**src/rtl/pc_sequencer_if.sv**
```systemverilog
// Bundles the control, jump-table programming and status signals of the PC sequencer.
// The master modport drives the controls; the slave modport (the sequencer) drives the status outputs.
interface pc_sequencer_if #(
   parameter int D       = 12,
   parameter int ENTRIES = 16,
   parameter int OW      = 8
);
   logic                       start;
   logic                       stall;
   logic                       jump;
   logic                       call;
   logic                       ret;
   logic                       halt;
   logic                       lut_we;
   logic [$clog2(ENTRIES)-1:0] lut_idx;
   logic [D-1:0]               lut_tag;
   logic [OW-1:0]              lut_off;
   logic [D-1:0]               pc;
   logic                       running;
   logic                       done;
   logic                       miss;
   logic                       ras_err;

   modport master (
      output start, stall, jump, call, ret, halt,
      output lut_we, lut_idx, lut_tag, lut_off,
      input  pc, running, done, miss, ras_err
   );

   modport slave (
      input  start, stall, jump, call, ret, halt,
      input  lut_we, lut_idx, lut_tag, lut_off,
      output pc, running, done, miss, ras_err
   );
endinterface

```
**src/rtl/pc_sequencer.sv**
```systemverilog
// Registered program-counter sequencer: sequential stepping, table-driven jumps/calls,
// return-address stack, stall and start/halt control with miss and stack-error flags.
module pc_sequencer #(
   parameter int D         = 12,
   parameter int ENTRIES   = 16,
   parameter int OW        = 8,
   parameter int RAS_DEPTH = 4
) (
   input logic           clk,
   input logic           reset_n,
   pc_sequencer_if.slave bus
);
   localparam int AW = (RAS_DEPTH > 1) ? $clog2(RAS_DEPTH) : 1;
   localparam int SW = $clog2(RAS_DEPTH + 1);

   localparam logic [1:0] IDLE   = 2'd0;
   localparam logic [1:0] RUN    = 2'd1;
   localparam logic [1:0] HALTED = 2'd2;

   logic [1:0]         state, state_next;
   logic [D-1:0]       pc, pc_next, pc_inc, off_ext;
   logic [SW-1:0]      sp, sp_next;
   logic               ras_err, ras_err_next;
   logic               miss, miss_next;
   logic               running, done;
   logic               push;
   logic               hit;
   logic [OW-1:0]      hit_off;
   logic [ENTRIES-1:0] valid;
   logic [D-1:0]       tag_mem [ENTRIES];
   logic [OW-1:0]      off_mem [ENTRIES];
   logic [D-1:0]       ras     [2**AW];

   // Scanning downwards lets the lowest matching index overwrite any higher one.
   always_comb begin
      hit     = 1'b0;
      hit_off = '0;
      for (int i = ENTRIES - 1; i >= 0; i--) begin
         if (valid[i] && (tag_mem[i] == pc)) begin
            hit     = 1'b1;
            hit_off = off_mem[i];
         end
      end
   end

   always_comb begin
      state_next   = state;
      pc_next      = pc;
      sp_next      = sp;
      ras_err_next = ras_err;
      miss_next    = 1'b0;
      push         = 1'b0;
      pc_inc       = pc + D'(1);
      off_ext      = D'($signed(hit_off));
      if (!bus.stall) begin
         if (bus.start) begin
            state_next   = RUN;
            pc_next      = '0;
            sp_next      = '0;
            ras_err_next = 1'b0;
         end else if (state == RUN) begin
            if (bus.halt) begin
               state_next = HALTED;
            end else if (bus.ret) begin
               if (sp != '0) begin
                  pc_next = ras[AW'(sp - SW'(1))];
                  sp_next = sp - SW'(1);
               end else begin
                  pc_next      = pc_inc;
                  ras_err_next = 1'b1;
               end
            end else if (bus.jump || bus.call) begin
               if (hit) begin
                  pc_next = pc + off_ext;
               end else begin
                  pc_next   = pc_inc;
                  miss_next = 1'b1;
               end
               if (bus.call) begin
                  if (sp != SW'(RAS_DEPTH)) begin
                     push    = 1'b1;
                     sp_next = sp + SW'(1);
                  end else begin
                     ras_err_next = 1'b1;
                  end
               end
            end else begin
               pc_next = pc_inc;
            end
         end
      end
   end

   always_ff @(posedge clk or negedge reset_n) begin
      if (!reset_n) begin
         state   <= IDLE;
         pc      <= '0;
         sp      <= '0;
         ras_err <= 1'b0;
         miss    <= 1'b0;
         running <= 1'b0;
         done    <= 1'b0;
      end else begin
         state   <= state_next;
         pc      <= pc_next;
         sp      <= sp_next;
         ras_err <= ras_err_next;
         miss    <= miss_next;
         running <= (state_next == RUN);
         done    <= (state_next == HALTED);
      end
   end

   // Stack storage needs no reset: entries above sp are never read.
   always_ff @(posedge clk) begin
      if (push) begin
         ras[AW'(sp)] <= pc_inc;
      end
   end

   always_ff @(posedge clk or negedge reset_n) begin
      if (!reset_n) begin
         valid <= '0;
         for (int i = 0; i < ENTRIES; i++) begin
            tag_mem[i] <= '0;
            off_mem[i] <= '0;
         end
      end else if (bus.lut_we) begin
         valid[bus.lut_idx]   <= 1'b1;
         tag_mem[bus.lut_idx] <= bus.lut_tag;
         off_mem[bus.lut_idx] <= bus.lut_off;
      end
   end

   assign bus.pc      = pc;
   assign bus.running = running;
   assign bus.done    = done;
   assign bus.miss    = miss;
   assign bus.ras_err = ras_err;
endmodule

```
**src/flat_wrapper.sv**
```systemverilog
// flat-port wrapper written by rule: the top's interface ports become plain ports
module pc_sequencer_flat 
#(
   parameter int D         = 12,
   parameter int ENTRIES   = 16,
   parameter int OW        = 8,
   parameter int RAS_DEPTH = 4
)
  (clk, reset_n, bus_start, bus_stall, bus_jump, bus_call, bus_ret, bus_halt, bus_lut_we, bus_lut_idx, bus_lut_tag, bus_lut_off, bus_pc, bus_running, bus_done, bus_miss, bus_ras_err);
  pc_sequencer_if #(.D(D), .ENTRIES(ENTRIES), .OW(OW)) bus_i ();
  input logic clk;
  input logic reset_n;
  input wire logic [$bits(bus_i.start)-1:0] bus_start;
  input wire logic [$bits(bus_i.stall)-1:0] bus_stall;
  input wire logic [$bits(bus_i.jump)-1:0] bus_jump;
  input wire logic [$bits(bus_i.call)-1:0] bus_call;
  input wire logic [$bits(bus_i.ret)-1:0] bus_ret;
  input wire logic [$bits(bus_i.halt)-1:0] bus_halt;
  input wire logic [$bits(bus_i.lut_we)-1:0] bus_lut_we;
  input wire logic [$bits(bus_i.lut_idx)-1:0] bus_lut_idx;
  input wire logic [$bits(bus_i.lut_tag)-1:0] bus_lut_tag;
  input wire logic [$bits(bus_i.lut_off)-1:0] bus_lut_off;
  output wire logic [$bits(bus_i.pc)-1:0] bus_pc;
  output wire logic [$bits(bus_i.running)-1:0] bus_running;
  output wire logic [$bits(bus_i.done)-1:0] bus_done;
  output wire logic [$bits(bus_i.miss)-1:0] bus_miss;
  output wire logic [$bits(bus_i.ras_err)-1:0] bus_ras_err;
  assign bus_i.start = bus_start;
  assign bus_i.stall = bus_stall;
  assign bus_i.jump = bus_jump;
  assign bus_i.call = bus_call;
  assign bus_i.ret = bus_ret;
  assign bus_i.halt = bus_halt;
  assign bus_i.lut_we = bus_lut_we;
  assign bus_i.lut_idx = bus_lut_idx;
  assign bus_i.lut_tag = bus_lut_tag;
  assign bus_i.lut_off = bus_lut_off;
  assign bus_pc = bus_i.pc;
  assign bus_running = bus_i.running;
  assign bus_done = bus_i.done;
  assign bus_miss = bus_i.miss;
  assign bus_ras_err = bus_i.ras_err;
  pc_sequencer #(.D(D), .ENTRIES(ENTRIES), .OW(OW), .RAS_DEPTH(RAS_DEPTH)) u_core (.clk(clk), .reset_n(reset_n), .bus(bus_i));
endmodule
```
**config.mk**
```make
export PLATFORM = asap7
export DESIGN_NAME = pc_sequencer_flat
export DESIGN_NICKNAME = d
export VERILOG_FILES = /design/src/rtl/pc_sequencer_if.sv /design/src/rtl/pc_sequencer.sv /design/src/flat_wrapper.sv
export SDC_FILE = /design/constraint.sdc
export NUM_CORES = 1
export LEC_CHECK = 0
export BUFFER_PORTS_ARGS = -buffer_cell BUFx2_ASAP7_75t_R
export CORE_UTILIZATION = 40
export CORNER = TC
export CTS_BUF_LIST = BUFx8_ASAP7_75t_R
export CTS_CLUSTER_SIZE = 30
export DETAILED_ROUTE_END_ITERATION = 12
export GPL_ROUTABILITY_DRIVEN = 0
export PLACE_DENSITY = 0.69
export SETUP_SLACK_MARGIN = 20.0
export SKIP_CTS_REPAIR_TIMING = 1
export SLEW_MARGIN = 10
export SYNTH_ARGS = -nofsm -noshare
export SYNTH_HDL_FRONTEND = slang
export SYNTH_SLANG_ARGS = --single-unit
export TNS_END_PERCENT = 30
```
**constraint.sdc**
```tcl
# times in ps, capacitances in fF
create_clock -name clk -period 1030 [get_ports clk]
set_clock_uncertainty 10 [all_clocks]
set_input_delay 206 -clock clk [delete_from_list [all_inputs] [get_ports clk]]
set_output_delay 206 -clock clk [all_outputs]
set_load 2 [all_outputs]
```
## After elaboration in Yosys (flattened, before gate mapping)

Memory sizes are Yosys's and may differ from the RTL's.
Cells that the tools add are included.

| storage, ports and cells | value |
|---|---|
| register bits | 357 |
| RAM bits | 48 |
| output and inout bits | 16 |
| memories | 1 |

| operators by class | value |
|---|---|
| add/subtract/negate cells | 4 |
| magnitude comparators | 4 |
| equality and inequality tests | 24 |
| multiplexer cells | 84 |
| bitwise operators | 3 |
| reductions and logical operators | 27 |

Memories:

| memory | depth | bits a word | read ports | clocked after memory_dff | write ports | line | RTL |
|---|---|---|---|---|---|---|---|
| u_core.ras | 4 | 12 | 1 | 0 | 1 | pc_sequencer.sv:32 | `logic [D-1:0] ras [2**AW];` |

Operators with widths:

| operator | number |
|---|---|
| bitwise mux 192 bit | 1 |
| == test 12 bit | 16 |
| 2-to-1 mux 8 bit | 17 |
| bitwise mux 128 bit | 1 |
| 2-to-1 mux 12 bit | 8 |
| demux 12 bit (select 4 bit) | 1 |
| 2-to-1 mux 1 bit | 42 |
| demux 8 bit (select 4 bit) | 1 |
| 2-to-1 mux 3 bit | 8 |
| logical AND 1 bit | 18 |
| OR 16 bit | 1 |
| AND reduction 7 bit | 2 |
| adder 12 x 1 -> 12 bit, second input constant | 1 |
| adder 12 bit | 1 |
| nonzero test 3 bit | 4 |
| != test 3 bit, second input constant | 3 |
| 2-to-1 mux 2 bit | 4 |
| greater-or-equal comparator 5 bit, second input constant | 1 |
| less-than comparator 4 x 5 -> 1 bit, second input constant | 1 |
| less-than comparator 5 x 1 -> 1 bit, second input constant | 1 |
| NOT 4 -> 5 bit | 1 |
| demux 1 bit (select 4 bit) | 1 |
| == test 2 x 1 -> 1 bit, second input constant | 2 |
| greater-or-equal comparator 4 x 1 -> 1 bit, second input constant | 1 |
| other kinds (9) | 9 |

## Logic depth before layout (Yosys ltp)

Gate-level depths: netlist of run 1.

| depth | value |
|---|---|
| word-level depth | 25 |
| depth in mapped cells | 29 |
| gate-level depth less buffers | 27 |

## Least setup slack after synthesis of run 1

OpenSTA, ideal clock, no wires.

| timing path | value |
|---|---|
| path kind | register to register |
| start point | register u_core.pc[5], in the netlist u_core.bus.pc[5] |
| end point | register u_core.pc[9], in the netlist u_core.bus.pc[9] |
| setup time | 24.7 ps |
| arrival time | 918.1 ps |
| required time | 995.3 ps |
| path slack | 77.2 ps |
| stages on the path, launching flop included | 29 |
| period minus slack after synthesis | 952.8 ps |
| cells stage by stage | DFFASRHQNx1 > BUFx12f > BUFx2 > XOR2x2 > OR3x1 > OR4x1 > OR2x2 > OA211x2 > AO21x1 > OA21x2 > OA211x2 > OR3x1 > OA211x2 > OR3x1 > AO221x1 > OA211x2 > AOI21x1 > FAx1 > FAx1 > INVx1 > AO21x1 > AO211x2 > AND4x2 > OR5x1 > AND5x2 > OR4x1 > AND4x1 > OA21x2 > AOI21x1 |

| on the way | value |
|---|---|
| longest elaborated chain between the ends | 25 |
| elaborated cells on any way between the ends | 73 |
| classes of those cells | 2 x add/sub; 16 x eq/ne; 39 x mux; 16 x reduce/logical |

RTL lines:

| item | line | RTL |
|---|---|---|
| from (decl) | pc_sequencer.sv:21 | `logic [D-1:0] pc, pc_next, pc_inc, off_ext;` |
| from (signal assigned) | pc_sequencer.sv:105 | `pc <= pc_next;` |
| == test 12 bit | pc_sequencer.sv:39 | `if (valid[i] && (tag_mem[i] == pc)) begin` |
| logical AND 1 bit | pc_sequencer.sv:39 |  |
| 2-to-1 mux 8 bit (16 in series) | pc_sequencer.sv:39 |  |
| adder 12 bit | pc_sequencer.sv:74 | `pc_next = pc + off_ext;` |
| 2-to-1 mux 12 bit | pc_sequencer.sv:73 | `if (hit) begin` |
| 2-to-1 mux 12 bit | pc_sequencer.sv:72 | `end else if (bus.jump \|\| bus.call) begin` |
| 2-to-1 mux 12 bit (*) | pc_sequencer.sv:64 | `end else if (bus.ret) begin` |
| 2-to-1 mux 12 bit (*) | pc_sequencer.sv:62 | `if (bus.halt) begin` |
| 2-to-1 mux 12 bit (*) | pc_sequencer.sv:61 | `end else if (state == RUN) begin` |
| 2-to-1 mux 12 bit (*) | pc_sequencer.sv:56 | `if (bus.start) begin` |

Every way passes the cells marked *; elsewhere a longest branch is shown, timed or not. The select of a mux whose other input is x is not followed.
A chain may end at the register's enable or synchronous reset.

## Worst setup path after layout of run 1

| timing path | value |
|---|---|
| start point | register u_core.pc[8], in the netlist u_core.bus.pc[8] |
| end point | register u_core.pc[9], in the netlist u_core.bus.pc[9] |

The elaborated chain is that of the path after synthesis.

==> impl_metrics.csv, run 1 <==
group,metric,value,unit
outcome,outcome,"finished, violations left",
outcome,failed_checks,"max-slew violations",
global_route,track_usage,10.63,%
cts,clock-sinks,405,
finish,layout.core_utilization,44.58,%
worst_setup_path,worst_ep_required_time,1087,ps
worst_setup_path,crit_path_top_delay_cell,"DFFASRHQNx1_ASAP7_75t_R",
pwr,p_leak,0.2370,uW
cts,clkTransAtPathRegs,16,ps
pwr,cellPowerDensity,4688,nW/um^2
detailed_routing,vias_per_cell,8.137,
worst_setup_path,startpoint_types,"flop",
sta,maxSlewHeadroom,-4.083,%
detailed_routing,number_of_optimization_iterations_in_the_first_detailed_route_pass,4,
sta,final_hold_viol_count,0,
cts,htree_levels,2,
placed_design,io_buffers,48,
finish,layout.filler_cells,3795,
finish,area_growth,9.962,%
die,die_h,30.40,um
global_route,m4_grt_util,2.618,%
finish,final_cell_count_no_fill,2849,
global_route,grt_overflow_total,0,
detailed_routing,dr.first_iter.drc_count,719,
detailed_routing,remaining_drc_errors,0,
logic_synthesis,synth_top_flop_cell,"DFFASRHQNx1_ASAP7_75t_R",
die,top_level_ports,49,
cts,clk_buf_depth,3,
sta,grt_setup_unrepaired,"no",
cts,number_of_buffers_created_by_cts,48,
worst_setup_path,critical_path_class,"reg -> reg",
hold_path,hp-class,"reg -> reg",
global_route,global_route.usage.m3,21.76,%
logic_synthesis,postSynthCellCount,2200,
placed_design,detailedPlacementHpwl,5690,um
sta,drv_slew,41,
cts,tritoncts_clock_tree,"built",
logic_synthesis,synth_sequential_area_ratio,46.27,%
finish,drive_gt1_share,21.29,%
die,floorplan.initialDensity,40.54,%
worst_setup_path,crit_path_max_incr_delay,84,ps
sta,final_min_period_over_clock_period,95.21,%
detailed_routing,dr_total_vias,23180,
placed_design,placed_cells,2755,
logic_synthesis,synthesis.area,322.7,um^2
sta,layout_min_cycle_time,980.6,ps
global_route,global_route.usage.m2,25.93,%
finish,num_antenna_cells,0,
global_route,grt_pass1_vias,19990,
die,die_area,924.3,um^2
die,die_x,30.40,um
worst_setup_path,cp-end-kind,"flop",
global_route,grt_first_pass_wirelength,12250,um
flow_run,cap_violations,0,
sta,worst_tran_pin_value,333.1,ps
cts,clk_latency,91,ps
die,floorplan.rows,104,
logic_synthesis,postSynth.asyncResetShare,88.15,%
die,design.core.area,796.1,um^2
logic_synthesis,post_synth_num_cell_types,50,
logic_synthesis,ys_ff_latch,405,
detailed_routing,postRouteAntennaNets,0,
logic_synthesis,avgSynthCellArea,0.1467,um^2
logic_synthesis,yosys_warns,1,
sta,fmax,1020,MHz
worst_setup_path,crit_fanout,19,
cts,cts.root.buffer_cell,"BUFx8_ASAP7_75t_R",
pwr,vdd_ir_drop_max,1494,uV
worst_setup_path,timing.critical_path.arrival,1038,ps
worst_setup_path,critical-path-top-cell-by-count,"OA211x2_ASAP7_75t_R",
detailed_routing,wl_per_cell,2.947,um
global_route,global_route.peak_usage_layer,"M2",
sta,fin_setup_tns,0,ps
sta,setup_viol,0,
global_route,maximum_number_of_pins_on_one_net_before_global_route_repair,127,
placed_design,postPlaceCellArea,341.7,um^2
finish,post_route_standard_cell_area_excluding_fillers,354.9,um^2
finish,nets,2587,
detailed_routing,wirelength,8396,um
-- power breakdown --
part           switching, uW  total, uW  internal, uW
clock                    172        361           189
sequential               108        689           582
combinational            284        613           329
-- path summary, 6_finish.rpt --
path	startpoint	endpoint	slack (ps)	cells past startpoint
max	u_core.bus.pc[8]	u_core.bus.pc[9]	49	26
min	u_core.valid[0]	u_core.valid[0]	48	1
max reg2reg	u_core.bus.pc[8]	u_core.bus.pc[9]	49	26
min reg2reg	u_core.valid[0]	u_core.valid[0]	48	1
max in group asynchronous	reset_n	u_core.tag_mem[141]	716	4
min in group asynchronous	reset_n	u_core.off_mem[20]	109	1
-- cells in the final DEF (no fill, tap or decap), types with 34 or more instances in the layout --
cell type / synthesis / final
TIEHIx1_ASAP7_75t_R: 1 / 357
OR2x2_ASAP7_75t_R: 36 / 36
AND3x1_ASAP7_75t_R: 39 / 39
OR4x1_ASAP7_75t_R: 34 / 34
DFFASRHQNx1_ASAP7_75t_R: 357 / 357
INVx1_ASAP7_75t_R: 131 / 152
AND2x2_ASAP7_75t_R: 57 / 57
BUFx2_ASAP7_75t_R: 135 / 47
AO21x1_ASAP7_75t_R: 413 / 413
NOR2x1_ASAP7_75t_R: 338 / 338
DFFHQNx1_ASAP7_75t_R: 48 / 48
OR3x1_ASAP7_75t_R: 49 / 49
BUFx8_ASAP7_75t_R: 0 / 57
XOR2x2_ASAP7_75t_R: 70 / 70
OA21x2_ASAP7_75t_R: 73 / 73
XNOR2x2_ASAP7_75t_R: 68 / 68
NAND2x1_ASAP7_75t_R: 72 / 72
BUFx3_ASAP7_75t_R: 12 / 44
AO221x1_ASAP7_75t_R: 34 / 34
OA211x2_ASAP7_75t_R: 38 / 38
-- layout make-up --
type	count	area, um^2	share of cell area [%]
inverter	138	6.182	1.742
timing repair buffer	102	9.842	2.773
clock inverter	30	1.487	0.4191
tap	261	7.611	2.145
sequential	405	149.3	42.08
tie	357	15.62	4.400
multi-input combinational	1500	155.0	43.68
clock buffer	56	9.798	2.761
-- flip-flops by register name, summed over array words and instances, names as in the netlist, 2 cells and up --
register	count
u_core.off_mem	128
u_core.tag_mem	192
u_core.valid	16
u_core.bus.pc	12
u_core.sp	3
u_core.state	2
u_core.ras	48
-- Yosys cell counts, types with 21 or more instances --
master                     n  area share [%]
AO22x1_ASAP7_75t_R        29             1.2
AND3x1_ASAP7_75t_R        39             1.1
OAI21x1_ASAP7_75t_R       21            0.76
NOR2x1_ASAP7_75t_R       338             9.2
XOR2x2_ASAP7_75t_R        70             3.5
OA21x2_ASAP7_75t_R        73             2.3
OR4x1_ASAP7_75t_R         34             1.1
OR3x1_ASAP7_75t_R         49             1.3
BUFx2_ASAP7_75t_R        135             3.0
NAND2x1_ASAP7_75t_R       72             2.0
AND2x2_ASAP7_75t_R        57             1.5
XNOR2x2_ASAP7_75t_R       68             3.4
OR2x2_ASAP7_75t_R         36            0.98
AO21x1_ASAP7_75t_R       413              11
DFFHQNx1_ASAP7_75t_R      48             4.3
OA211x2_ASAP7_75t_R       38             1.4
AO221x1_ASAP7_75t_R       34             1.5
DFFASRHQNx1_ASAP7_75t_R  357              42
INVx1_ASAP7_75t_R        131             1.8
-- per-layer routing --
layer / routed length, um / vias to the layer above
M7: 0 / -
M6: 0 / 0
M5: 170 / 0
M4: 1157 / 182
M3: 4129 / 1946
M2: 2939 / 13190
M1: - / 7865
-- worst max-delay path: cells and delay by family (launching register included) --
kind / cells / cell delay, ps
buffers and inverters: 2 / 57
flip-flops: 1 / 84
AO/OA/AOI/OAI: 13 / 367
AND/OR/NAND/NOR: 9 / 332
adder cells (fa/ha/maj): 2 / 93
-- metrics by stage --
stage                     hold slack, ps  setup slack, ps  total power (uW)
final                              48.49            49.37              1664
after detailed placement           47.11            35.30              1295
after floorplan                    43.02            77.23              1198
after global routing               49.66            27.17              1707
after CTS                          47.82            41.24              1650
after global placement             48.10            43.58              1288
-- cell families after synthesis --
kind of cell	Yosys count	share of synthesized area (%)
AND/OR/NAND/NOR	673	18.92
AO/OA/AOI/OAI	684	21.99
other	1	0.01355
adder cells (fa/ha/maj)	4	0.2078
buffers and inverters	294	5.684
XOR/XNOR	139	6.912
flip-flops	405	46.27
No activity file was read; power rests on OpenSTA's default activity.
==> inputs of run 2 (changes only) <==
==> constraint.sdc (replaced) <==
# times in ps, capacitances in fF
create_clock -name clk -period 1030 [get_ports clk]
set_clock_uncertainty 10 [all_clocks]
set_input_delay 51.5 -clock clk [delete_from_list [all_inputs] [get_ports clk]]
set_output_delay 51.5 -clock clk [all_outputs]
set_load 2 [all_outputs]
==> impl_metrics.csv, run 2 (synthesis results as in run 1) <==
group,metric,value,unit
detailed_routing,wl_per_cell,2.933,um
finish,final_cell_count_no_fill,2868,
cts,tritoncts_clock_tree,"built",
global_route,grt_overflow_total,0,
die,floorplan.initialDensity,40.54,%
finish,num_antenna_cells,0,
sta,fmax,1011,MHz
worst_setup_path,crit_fanout,11,
pwr,cellPowerDensity,4750,nW/um^2
sta,layout_min_cycle_time,988.7,ps
hold_path,hold_depth,2,
worst_setup_path,critical_path_class,"reg -> reg",
placed_design,io_buffers,48,
finish,layout.area.seq,149.3,um^2
cts,clock-sinks,405,
hold_path,hp-class,"in -> reg",
worst_setup_path,worst_r2r_path_depth,25,
hold_path,hold_path.startpoint,"bus_lut_tag[8]",
finish,layout.filler_cells,3766,
worst_setup_path,startpoint_types,"flop",
cts,number_of_buffers_created_by_cts,49,
finish,registers.top_by_ff_count,"u_core.tag_mem",
worst_setup_path,cp-end-kind,"flop",
sta,grt_setup_unrepaired,"no",
cts,clkTransAtPathRegs,15,ps
sta,setup_viol,0,
finish,multi_input_comb_area,155.0,um^2
detailed_routing,dr_total_vias,23140,
cts,clk_buf_depth,3,
finish,layout.core_utilization,44.92,%
global_route,grt_pass1_vias,20040,
hold_path,min_to,"u_core.tag_mem[68]",
finish,biggest_regs,"u_core.tag_mem: 192 flops, u_core.off_mem: 128 flops, u_core.ras: 48 flops",
sta,final_hold_viol_count,0,
worst_setup_path,worst_ep_required_time,1090,ps
finish,most-common-layout-cells,"AO21x1_ASAP7_75t_R, DFFASRHQNx1_ASAP7_75t_R, TIEHIx1_ASAP7_75t_R, NOR2x1_ASAP7_75t_R, INVx1_ASAP7_75t_R",
sta,final_min_period_over_clock_period,95.99,%
global_route,track_usage,10.63,%
sta,maxSlewHeadroom,16.90,%
detailed_routing,remaining_drc_errors,0,
die,design.core.area,796.1,um^2
sta,worst_tran_pin_value,265.9,ps
die,die_area,924.3,um^2
detailed_routing,vias_per_cell,8.068,
detailed_routing,postRouteAntennaNets,0,
cts,clk_latency,91,ps
outcome,outcome,"completed",
die,die_h,30.40,um
flow_run,cap_violations,0,
die,floorplan.rows,104,
sta,fin_setup_tns,0,ps
placed_design,placed_cells,2755,
worst_setup_path,reg_to_reg_slack_setup,41,ps
cts,htree_levels,2,
placed_design,detailedPlacementHpwl,5689,um
die,top_level_ports,49,
die,die_x,30.40,um
finish,area_growth,10.81,%
worst_setup_path,r2r-end,"u_core.bus.pc[9]",
finish,most_common_library_cell_in_the_layout_ignoring_fill_and_taps,"AO21x1_ASAP7_75t_R",
detailed_routing,wirelength,8413,um
sta,drv_slew,0,
pwr,vdd_ir_drop_max,1433,uV
worst_setup_path,timing.critical_path.arrival,1049,ps
detailed_routing,dr.first_iter.drc_count,715,
worst_setup_path,r2r-start,"u_core.bus.pc[1]",
finish,largest_reg_flops,192,
finish,drive_gt1_share,22.06,%
global_route,grt_first_pass_wirelength,12240,um
global_route,maximum_number_of_pins_on_one_net_before_global_route_repair,127,
pwr,p_leak,0.2402,uW
finish,nets,2602,
cts,cts.root.buffer_cell,"BUFx8_ASAP7_75t_R",
detailed_routing,number_of_optimization_iterations_in_the_first_detailed_route_pass,4,
-- run 2: changes by cell type in the layout (fill, tap and decap cells not counted), sizes merged --
cell	previous run	this run
CKINVDC	0	1
BUF	158	182
INV	168	162
-- run 2: area by class of cell --
type,instances,share of cell area [%]
Tap cell,261,2.128
Inverter,138,1.729
Clock inverter,25,0.4526
Multi-Input combinational cell,1500,43.34
Sequential cell,405,41.76
Tie cell,357,4.367
Clock buffer,66,3.229
Timing Repair Buffer,116,2.993
-- run 2: stage by stage --
stage | total power, uW | instance area, um^2 | hold WS [ps] | setup slack, ps
floorplan | 1198 | 338.3 | 20.34 | 77.23
global placement | 1288 | 341.7 | 48.19 | 44.06
detailed placement | 1295 | 341.7 | 46.72 | 37.10
CTS | 1688 | 354.9 | -35.99 | 39.74
global route | 1743 | 357.6 | 0.2691 | 24.62
finish | 1699 | 357.6 | 5.979 | 41.30
-- run 2: how the worst max path moves through the flow --
stage	from	to	cells past startpoint
CTS	u_core.bus.pc[11]	u_core.bus.pc[9]	26
detailed placement	u_core.bus.pc[11]	u_core.bus.pc[9]	26
global route	u_core.bus.pc[1]	u_core.bus.pc[9]	25
global placement	u_core.bus.pc[11]	u_core.bus.pc[9]	26
floorplan	u_core.bus.pc[5]	u_core.bus.pc[9]	28
finish	u_core.bus.pc[1]	u_core.bus.pc[9]	25
-- run 2: layer usage --
layer  track usage (%)  vias up  wire [um]  share of wire (%)
M6                   0        0          2              0.024
M7                   0        -          0                  0
M1                   -     7899          -                  -
M4               3.040      186       1180                 14
M5               1.811        2        197                2.3
M2               25.24    13090       2878                 34
M3               21.80     1964       4154                 49
-- run 2: where the power goes --
group	internal, uW	switching, uW
clock network	222	175
logic	328	282
registers	581	110
total	1130	567
-- run 2: worst max-delay path: stages, from the launching register on --
cell,delay (ps)
DFFASRHQNx1_ASAP7_75t_R,107
INVx2_ASAP7_75t_R,51
BUFx3_ASAP7_75t_R,42
NAND2x1_ASAP7_75t_R,13
AND5x1_ASAP7_75t_R,56
AND2x2_ASAP7_75t_R,46
NOR2x1_ASAP7_75t_R,32
OA211x2_ASAP7_75t_R,48
OR3x1_ASAP7_75t_R,29
OA211x2_ASAP7_75t_R,35
OR3x1_ASAP7_75t_R,29
AO221x1_ASAP7_75t_R,28
OA211x2_ASAP7_75t_R,36
AOI21x1_ASAP7_75t_R,18
FAx1_ASAP7_75t_R,40
FAx1_ASAP7_75t_R,55
INVx1_ASAP7_75t_R,18
AO21x1_ASAP7_75t_R,26
AO211x2_ASAP7_75t_R,23
AND4x2_ASAP7_75t_R,23
OR5x1_ASAP7_75t_R,50
AND5x2_ASAP7_75t_R,41
OR4x1_ASAP7_75t_R,47
AND4x1_ASAP7_75t_R,23
OA21x2_ASAP7_75t_R,24
AOI21x1_ASAP7_75t_R,12
